<file path="config.mk">
export PLATFORM = ihp-sg13g2
export DESIGN_NAME = fwd_scoreboard
export DESIGN_NICKNAME = d
export VERILOG_FILES = /design/src/rtl/fwd_scoreboard.sv
export SDC_FILE = /design/constraint.sdc
export NUM_CORES = 1
export LEC_CHECK = 0
export ABC_AREA = 1
export ABC_CLOCK_PERIOD_IN_PS = 1700
export BUFFER_PORTS_ARGS = -buffer_cell sg13g2_buf_2
export CAP_MARGIN = 20
export CORE_MARGIN = 24
export CORE_UTILIZATION = 45
export DETAILED_ROUTE_END_ITERATION = 7
export PLACE_DENSITY = 0.71
export SLEW_MARGIN = 25
export SYNTH_ARGS = -nofsm -noshare
export SYNTH_HDL_FRONTEND = slang
export SYNTH_SLANG_ARGS = --single-unit
</file>
<file path="constraint.sdc">
create_clock -name clk -period 1.7 [get_ports clk]
set_input_delay 0 -clock clk [delete_from_list [all_inputs] [get_ports clk]]
set_output_delay 0 -clock clk [all_outputs]
set_load 0.03 [all_outputs]
</file>
<file path="src/rtl/fwd_scoreboard.sv">
// fwd_scoreboard
//   Operand-forwarding unit for the pipelined LC-3b core. It keeps a short
//   shift register of in-flight register writers that mirrors the back-end
//   stages (entry 0 = EX, the youngest). For each source operand it returns the
//   youngest in-flight result, or the register-file value when nothing
//   matches. A stall is raised while the youngest matching producer has no
//   data yet.
//
// Ports
//   clk, reset_n       clock, synchronous active-low reset
//   advance, flush     pipeline step / discard every tracked entry
//   ins_valid, ins_regwrite, ins_dest
//                      instruction leaving decode (inserted on advance)
//   stage_data, stage_data_rdy
//                      per-stage result and its valid flag, stage k at k*WIDTH
//   src_reg, rf_data   per-source register index and register-file data
//   fwd_data, fwd_hit  per-source operand value, and "came from a stage"
//   stall              some source waits on a producer that is not ready
//   stall_count        saturating count of stalled cycles
module fwd_scoreboard #(
  parameter int WIDTH      = 16,
  parameter int REG_BITS   = 3,
  parameter int NUM_STAGES = 3,
  parameter int NUM_SRC    = 2,
  parameter int CNT_BITS   = 16
) (
  input  logic                          clk,
  input  logic                          reset_n,
  input  logic                          advance,
  input  logic                          flush,
  input  logic                          ins_valid,
  input  logic                          ins_regwrite,
  input  logic [REG_BITS-1:0]           ins_dest,
  input  logic [NUM_STAGES*WIDTH-1:0]   stage_data,
  input  logic [NUM_STAGES-1:0]         stage_data_rdy,
  input  logic [NUM_SRC*REG_BITS-1:0]   src_reg,
  input  logic [NUM_SRC*WIDTH-1:0]      rf_data,
  output logic [NUM_SRC*WIDTH-1:0]      fwd_data,
  output logic [NUM_SRC-1:0]            fwd_hit,
  output logic                          stall,
  output logic [CNT_BITS-1:0]           stall_count
);

  logic [NUM_STAGES-1:0]                vld_q, vld_d;
  logic [NUM_STAGES-1:0][REG_BITS-1:0]  dest_q, dest_d;
  logic [CNT_BITS-1:0]                  cnt_q, cnt_d;
  logic [NUM_SRC-1:0]                   wait_s;

  // Writer tracking. Flush only clears the valid bits; stale dest values are
  // harmless because lookup qualifies every compare with vld.
  always_comb begin
    vld_d  = vld_q;
    dest_d = dest_q;
    if (flush) begin
      vld_d = '0;
    end else if (advance) begin
      vld_d[0]  = ins_valid & ins_regwrite;
      dest_d[0] = ins_dest;
      for (int k = 1; k < NUM_STAGES; k++) begin
        vld_d[k]  = vld_q[k-1];
        dest_d[k] = dest_q[k-1];
      end
    end
  end

  // Lookup scans from the oldest stage down to stage 0, so a younger match
  // overwrites an older one and the youngest writer wins. A not-ready
  // youngest match falls back to rf_data and hides any older ready match.
  always_comb begin
    fwd_data = rf_data;
    fwd_hit  = '0;
    wait_s   = '0;
    for (int s = 0; s < NUM_SRC; s++) begin
      for (int k = NUM_STAGES - 1; k >= 0; k--) begin
        if (vld_q[k] && (dest_q[k] == src_reg[s*REG_BITS +: REG_BITS])) begin
          if (stage_data_rdy[k]) begin
            fwd_data[s*WIDTH +: WIDTH] = stage_data[k*WIDTH +: WIDTH];
            fwd_hit[s]                 = 1'b1;
            wait_s[s]                  = 1'b0;
          end else begin
            fwd_data[s*WIDTH +: WIDTH] = rf_data[s*WIDTH +: WIDTH];
            fwd_hit[s]                 = 1'b0;
            wait_s[s]                  = 1'b1;
          end
        end
      end
    end
  end

  assign stall = |wait_s;

  always_comb begin
    cnt_d = cnt_q;
    if (stall && (cnt_q != {CNT_BITS{1'b1}})) begin
      cnt_d = cnt_q + CNT_BITS'(1);
    end
  end

  assign stall_count = cnt_q;

  always_ff @(posedge clk) begin
    if (!reset_n) begin
      vld_q  <= '0;
      dest_q <= '0;
      cnt_q  <= '0;
    end else begin
      vld_q  <= vld_d;
      dest_q <= dest_d;
      cnt_q  <= cnt_d;
    end
  end

endmodule

</file>
Word level (Yosys, flattened, before mapping)
Index checks and enable logic that the tools add are counted.
{ "word_totals": {"regBits": 28, "input_bits": 98, "wordCells": 56} }
{ "classes": {"add_sub_neg": 1, "eq_ne": 7, "muxes": 30, "n_bitwise": 3, "reduce_logical": 10} }
{ "op_table": {"columns": ["op", "count"], "rows": [
  ["$mux 16", 12],
  ["$eq 3x3->1", 6],
  ["$mux 1", 18],
  ["$add 16x1->16 const B", 1],
  ["$ne 16x16->1 const B", 1],
  ["$logic_and 1x1->1", 7],
  ["$reduce_or 2->1", 2],
  ["$not 1->1", 2],
  ["$reduce_and 2->1", 1],
  ["$and 1x1->1", 1]
]} }

Longest topological paths before layout
Gate-level depths: netlist of the first run.
{ "logic_depth": {"depth_word": 7, "depth_mapped": 16, "depth_no_buf": 16} }

Least setup slack after synthesis of the first run
OpenSTA, ideal clock, no wires.
{ "synth_path": {"kind": "register to register", "start": "register cnt_q[0] (netlist: stall_count[0])", "end": "register cnt_q[8] (netlist: stall_count[8])", "t_arrival_ps": 1463, "setup_slack_ps": 119, "path_stages_with_launch": 13, "path_buffers": 2, "synth_period_minus_slack_ps": 1581, "cell_sequence": "dfrbpq_1 -> nand2_2 -> nor3_2 -> nand4_1 -> nor3_2 -> nand3_1 -> nor3_2 -> nand3_1 -> buf_4 -> buf_8 -> nand3_1 -> nand2_2 -> nor2_2"} }
{ "synth_between": {"elab_chain_len": 2} }
{ "synth_rtl": {"columns": ["item", "line", "rtl"], "rows": [
  ["start: declaration", "46", "logic [CNT_BITS-1:0] cnt_q, cnt_d;"],
  ["start signal: assignment", "109", "cnt_q <= cnt_d;"],
  ["branches (longest 2 deep; another with $add 16x1->16)", null, null]
]} }
Parallel ways; which one is timed is not known.
A chain may end at the register's enable or synchronous reset.

Final worst setup path of the first run
{ "layout_path": {"start": "register cnt_q[1] (netlist: stall_count[1])", "end": "register cnt_q[12] (netlist: stall_count[12])"} }
The elaborated chain is that of the path after synthesis.

==> impl_metrics.yaml, run 1 <==
outcome:
  status: "finished, final reports clean"
power:
  max-vdd-ir-drop_uv: 4137
  p_leak_nw: 352.6
  power_density_nw_per_um2: 200.2
global_route:
  antenna_found_initial: 0
  gr-usage-all-layers_pct: 9.017
  grtUsagemetal4_pct: 0.1016
  grt_overflow: 0
  use_metal2_pct: 22.84
  grt_pass1_wl_um: 28120
  grt_start_max_net_pins: 9
  grt_busiest_layer: "Metal2"
  globalRoutemetal3Util_pct: 14.12
  grt_pass1_vias: 4309
synth:
  yosysTopAreaCell: "dfrbpq_1"
  synth_comb_area_leader: "simple AND/OR/NAND/NOR gates"
  synth.yosys.warnings: 1
  synthTopCellsByArea: "dfrbpq_1 22%, a21oi_1 19%, nand2_1 16%"
  synth_top_cell_area_share_pct: 22.43
  syn_inst: 593
  synth_compound_area_share_pct: 27.23
  synth_cell_type_count: 27
  synth_seq_area_share_pct: 22.43
  synth_xor_area_share_pct: 2.848
  ys_ff_latch: 28
  synthMuxAreaShare_pct: 0
  synth-simple-area-share_pct: 35.95
  synthesis.area_um2: 6116
  postSynthAreaPerCell_um2: 10.31
setup_path:
  cp_slowest_cell: "dfrbpq_2"
  path_class: "reg2reg"
  path_depth: 13
  crit_path_cell_trace: "nand2_2, nor3_2, nand4_1, nor3_2, nand3_1, buf_1, buf_1, buf_1, buf_1, nor2_2, xnor2_1, nand3_1, a21oi_1"
  slowest_delay_ps: 210
  arrival_ps: 1680
  cp_top_family: "simple AND/OR/NAND/NOR gates"
  timing.rr.end: "stall_count[12]$_SDFFE_PN0P_"
  r2r_start: "stall_count[1]$_SDFFE_PN0P_"
  path_max_fanout: 4
  reg2reg_setup_slack_ps: 80
  worstSetupStartpoint: "stall_count[1]$_SDFFE_PN0P_"
  r2r_cells: 13
  crit_end: "stall_count[12]$_SDFFE_PN0P_"
  endpoint_kind: "register"
  critPathLaunchType: "register"
  required_ps: 1770
  crit_top_cell: "buf_1"
  worst-path-buf-inv: 4
min_path:
  hold_start: "advance"
  hp-class: "in2reg"
cts:
  clkTransAtPathRegs_ps: 50
  clock_sinks: 28
  cts_root_buffer: "buf_4"
  numCtsBuffers: 5
  cts_tree: "built"
  clk_latency_ps: 200
  htree_levels: 2
  clockBufferDepth: 2
timing:
  grt_setup_unrepaired: "yes"
  fmax_mhz: 619.1
  fin_skew_ps: 5.832
  period_share_pct: 95.01
  finalHoldViolCount: 0
  min_period_ps: 1615
  drv_fanout: 0
  timing.slew.headroom_pct: 91.69
  setup_viol: 0
  drv_slew: 0
  tightest_slew_ps: 208.5
floorplan:
  die-area_um2: 27090
  fp-row-count: 30
  die_x_um: 164.6
  taps: 0
  ios: 149
  start_util_pct: 46.43
  dieHeight_um: 164.6
  coreArea_um2: 13170
placement:
  io_buffers: 148
  dp_hpwl_um: 16020
  gp_congestion: 0.5725
  placed_area_um2: 7740
detailed_routing:
  vias_per_cell: 5.541
  drtAntennaViolNets: 0
  wire_per_inst_um: 23.49
  dr.pass1.iters: 4
  drc: 0
  drt_wl_total_um: 19120
  vias: 4510
  drt-initial-drc-count: 242
layout:
  drive_above_1_share_pct: 23.10
  layout.nets: 914
  fin_util_pct: 61.52
  postLayoutCellArea_um2: 8103
  area_growth_pct: 32.48
  n_antenna_cell: 0
flow_run:
  cap_violations: 0
-- where the power goes --
part	total, W	internal [W]	switching [W]
Clock	0.000244	0.000109	0.000135
Combinational	0.000452	0.000180	0.000272
Sequential	0.000925	0.000914	0.0000119
-- registers in the layout, indices dropped and copies added (netlist names) --
| name | count |
|---|---|
| stall_count | 16 |
| dest_q | 9 |
| vld_q | 3 |
-- how the worst min path moves through the flow --
stage / depth (start not counted) / slack, ps / end
2_1_floorplan: 2 / 100 / dest_q[1]$_SDFFE_PN0P_
3_3_place_gp: 3 / 160 / dest_q[1]$_SDFFE_PN0P_
3_5_place_dp: 3 / 170 / dest_q[1]$_SDFFE_PN0P_
4_1_cts: 3 / 2 / vld_q[0]$_SDFFE_PP0P_
5_1_grt: 3 / 4 / vld_q[0]$_SDFFE_PP0P_
6_report: 3 / 10 / vld_q[0]$_SDFFE_PP0P_
-- cells by family (layout without fill, tap and decap cells) --
family / Yosys count / in the layout
xor+xnor: 12 / 12
simple gates: 261 / 261
other cells: 1 / 28
buf+inv: 108 / 302
flops: 28 / 28
compound gates: 183 / 183
-- repair_timing --
action / in CTS / in global routing
hold buffers: 5 / 0
hold endpoints to repair: 4 / 0
setup buffers: 2 / 19
pin swaps: 1 / 9
endpoints found under the setup margin: 2 / 39
resized for setup: 0 / 10
-- tightest hold or removal path, stage by stage --
cell,delay [ps]
buf_2,60
o21ai_1,80
nor2_1,30
-- synth_stat cells, drive strengths merged --
cell type    n
a221oi       1
and3        31
xnor2        5
nand2b       2
dfrbpq      28
o21ai       56
nor2b        5
nand3b       1
nand2      141
nor3         6
nand4        1
nand3       15
tiehi        1
buf         37
xor2         7
nor2        58
inv         71
nor4         1
a21oi      126
-- per-layer routing --
metal   vias up  routed length (um)
Metal5        -                   0
Metal4        0                 658
Metal3      129                8515
Metal2     2012                9943
Metal1     2369                   -
-- final cells by class --
cell class	count	area (um2)
inverter	71	393.7
clock buffer	5	72.58
tie	28	203.2
fill	775	5069
timing repair buffer	226	2010
multi-input combinational	456	4046
sequential	28	1377
-- stage by stage --
step	total power [W]	setup WS [ps]	hold slack, ps	std cells	setup TNS, ps
after floorplan	0.001181	118.6	98.71	620	0
after global placement	0.001363	137.2	164.4	783	0
after detailed placement	0.001373	12.73	173.5	783	0
after CTS	0.001622	0.008327	2.054	795	0
after global routing	0.001702	-31.28	3.805	814	-44.74
final	0.001622	84.78	13.16	814	0
-- cells in the final DEF (no fill, tap or decap), types with 9 or more instances in the layout --
master / synthesis / routed
inv_1: 69 / 69
a21oi_1: 126 / 126
nand2_2: 8 / 9
tiehi: 1 / 28
nor2_1: 52 / 51
and3_1: 31 / 31
buf_2: 3 / 154
buf_1: 31 / 62
nand2_1: 133 / 132
dfrbpq_1: 28 / 25
buf_4: 2 / 9
nand3_1: 15 / 15
o21ai_1: 56 / 56
Note: power is estimated with default switching activity, not from simulation.
==> run 2, diff against run 1 <==
--- a/config.mk
+++ b/config.mk
@@ -6,7 +6,7 @@
 export NUM_CORES = 1
 export LEC_CHECK = 0
 export ABC_AREA = 1
-export ABC_CLOCK_PERIOD_IN_PS = 1700
+export ABC_CLOCK_PERIOD_IN_PS = 1490
 export BUFFER_PORTS_ARGS = -buffer_cell sg13g2_buf_2
 export CAP_MARGIN = 20
 export CORE_MARGIN = 24
==> constraint.sdc (replaced) <==
create_clock -name clk -period 1.49 [get_ports clk]
set_input_delay 0 -clock clk [delete_from_list [all_inputs] [get_ports clk]]
set_output_delay 0 -clock clk [all_outputs]
set_load 0.03 [all_outputs]
==> impl_metrics.yaml, run 2 (synthesis results as in run 1) <==
detailed_routing:
  drt-initial-drc-count: 301
  drc: 0
  wire_per_inst_um: 23.37
  drt-metal2-wl_um: 10270
  top_layer: "Metal4"
  dr.pass1.iters: 5
  route.metal3.wl_um: 8366
  drtAntennaViolNets: 0
  wl_metal4_um: 954
  drt_wl_total_um: 19590
  vias_per_cell: 5.637
  vias: 4724
timing:
  fin_ws_ps: -6.434
  min_period_ps: 1496
  tightest_slew_ps: 296.8
  setup_viol: 2
  finalHoldViolCount: 0
  fin_skew_ps: 2.849
  drv_fanout: 0
  fmax_mhz: 668.3
  drv_slew: 0
  tns_ps: -10.56
  timing.slew.headroom_pct: 88.16
  holdWs_ps: 18.69
  period_share_pct: 100.4
  grt_setup_unrepaired: "yes"
setup_path:
  path_max_fanout: 7
  timing.rr.end: "stall_count[12]$_SDFFE_PN0P_"
  cp_slowest_cell: "dfrbpq_2"
  reg2reg_setup_slack_ps: 0
  arrival_ps: 1500
  required_ps: 1490
  path_class: "reg2out"
  r2r_cells: 11
  slowest_delay_ps: 200
  critPathLaunchType: "register"
  worst-path-buf-inv: 3
  endpoint_kind: "output pin"
  r2r_start: "stall_count[1]$_SDFFE_PN0P_"
  crit_path_cell_trace: "nor2b_2, nor4_2, nand3_1, buf_8, buf_8, o21ai_1, a21oi_1, nand3b_1, o21ai_1, buf_2"
  cp_top_family: "simple AND/OR/NAND/NOR gates"
floorplan:
  die-area_um2: 27090
  die_x_um: 164.6
  dieHeight_um: 164.6
  fp-row-count: 30
  coreArea_um2: 13170
  taps: 0
  ios: 149
  start_util_pct: 46.43
cts:
  clkTransAtPathRegs_ps: 50
  cts_tree: "built"
  htree_levels: 2
  clockBufferDepth: 2
  clock_sinks: 28
  numCtsBuffers: 5
  cts_root_buffer: "buf_4"
  clk_latency_ps: 200
placement:
  placed_area_um2: 7796
  gp_congestion: 0.5773
  dp_hpwl_um: 16010
  io_buffers: 148
outcome:
  status: "complete, but fails checks"
  violations: "negative setup slack"
global_route:
  grt_overflow: 0
  antenna_found_initial: 0
  grt_pass1_wl_um: 29150
  gr-usage-all-layers_pct: 9.343
  grt_pass1_vias: 4421
  grt_start_max_net_pins: 9
power:
  p_leak_nw: 314.1
  max-vdd-ir-drop_uv: 4012
  power_density_nw_per_um2: 218.2
  finalPower_w: 0.001950
layout:
  final_cell_mix: "150 x buf_2, 115 x nand2_1, 110 x a21oi_1"
  n_antenna_cell: 0
  layout.nets: 935
  postLayoutCellArea_um2: 8934
  multi_input_area_um2: 4231
  layout_commonest_cell: "buf_2"
  fillers: 749
  drive_above_1_share_pct: 31.03
  area_growth_pct: 46.07
  ff_latch_area_um2: 1388
  largest_register_ffs: 16
  fin_util_pct: 67.82
min_path:
  hold_end: "vld_q[2]$_SDFFE_PP0P_"
  hold_start: "flush"
  hp-class: "in2reg"
  holdPathStages: 4
flow_run:
  cap_violations: 0
-- run 2: cell count changes in the layout (fill, tap and decap cells not counted), sizes merged --
cell / before / now
buf: 226 / 248
dlygate4sd3: 5 / 7
-- run 2: layer usage --
| layer | track usage (%) | up-vias |
|---|---|---|
| Metal5 | 0 | - |
| Metal4 | 0 | 0 |
| Metal3 | 13.86 | 182 |
| Metal2 | 24.77 | 2129 |
| Metal1 | - | 2413 |
-- run 2: worst max path at each step --
stage,start,to,slack [ps],depth (start not counted)
finish,dest_q[7]$_SDFFE_PN0P_,fwd_data[14],-6,10
global route,stall_count[2]$_SDFFE_PN0P_,stall_count[11]$_SDFFE_PN0P_,-130,11
CTS,stall_count[0]$_SDFFE_PN0P_,stall_count[12]$_SDFFE_PN0P_,-20,11
detailed placement,stall_count[1]$_SDFFE_PN0P_,stall_count[3]$_SDFFE_PN0P_,-80,11
global placement,stall_count[1]$_SDFFE_PN0P_,stall_count[4]$_SDFFE_PN0P_,30,11
floorplan,stall_count[1]$_SDFFE_PN0P_,stall_count[8]$_SDFFE_PN0P_,-10,12
-- run 2: where the power goes --
| group | switching, W | internal (W) |
|---|---|---|
| clock | 0.000171 | 0.000147 |
| combinational | 0.000328 | 0.000246 |
| sequential | 0.0000134 | 0.00104 |
| total | 0.000513 | 0.00144 |
-- run 2: cell type report --
class                      instances  area share [%]
multi-input combinational        456           47.36
clock buffer                       8           1.056
sequential                        28           15.54
inverter                          71           4.590
timing repair buffer             247           29.18
tie                               28           2.275
-- run 2: worst reg2reg max path: stages (launching register included) --
cell,delay [ps]
dfrbpq_2,200
nand2_2,60
nor3_2,80
nand4_1,150
nor3_2,130
nand3_1,130
nor3_2,120
nand3_1,160
buf_2,150
buf_1,90
nand3_1,50
a21oi_2,60
-- run 2: metrics by stage --
step | cells | worst slack [ps]
final | 838 | -6.434
after global routing | 838 | -130.7
after CTS | 827 | -22.68
after detailed placement | 791 | -83.58
after global placement | 791 | 26.77
after floorplan | 620 | -12.89
-- run 2: timing repair --
action | 4_1_cts | 5_1_grt
setup buffers | 21 | 15
hold buffers | 7 | 0
endpoints found under the setup margin | 45 | 48
resized for setup | 24 | 104
pin swaps | 8 | 35
endpoints found under the hold margin | 6 | 0
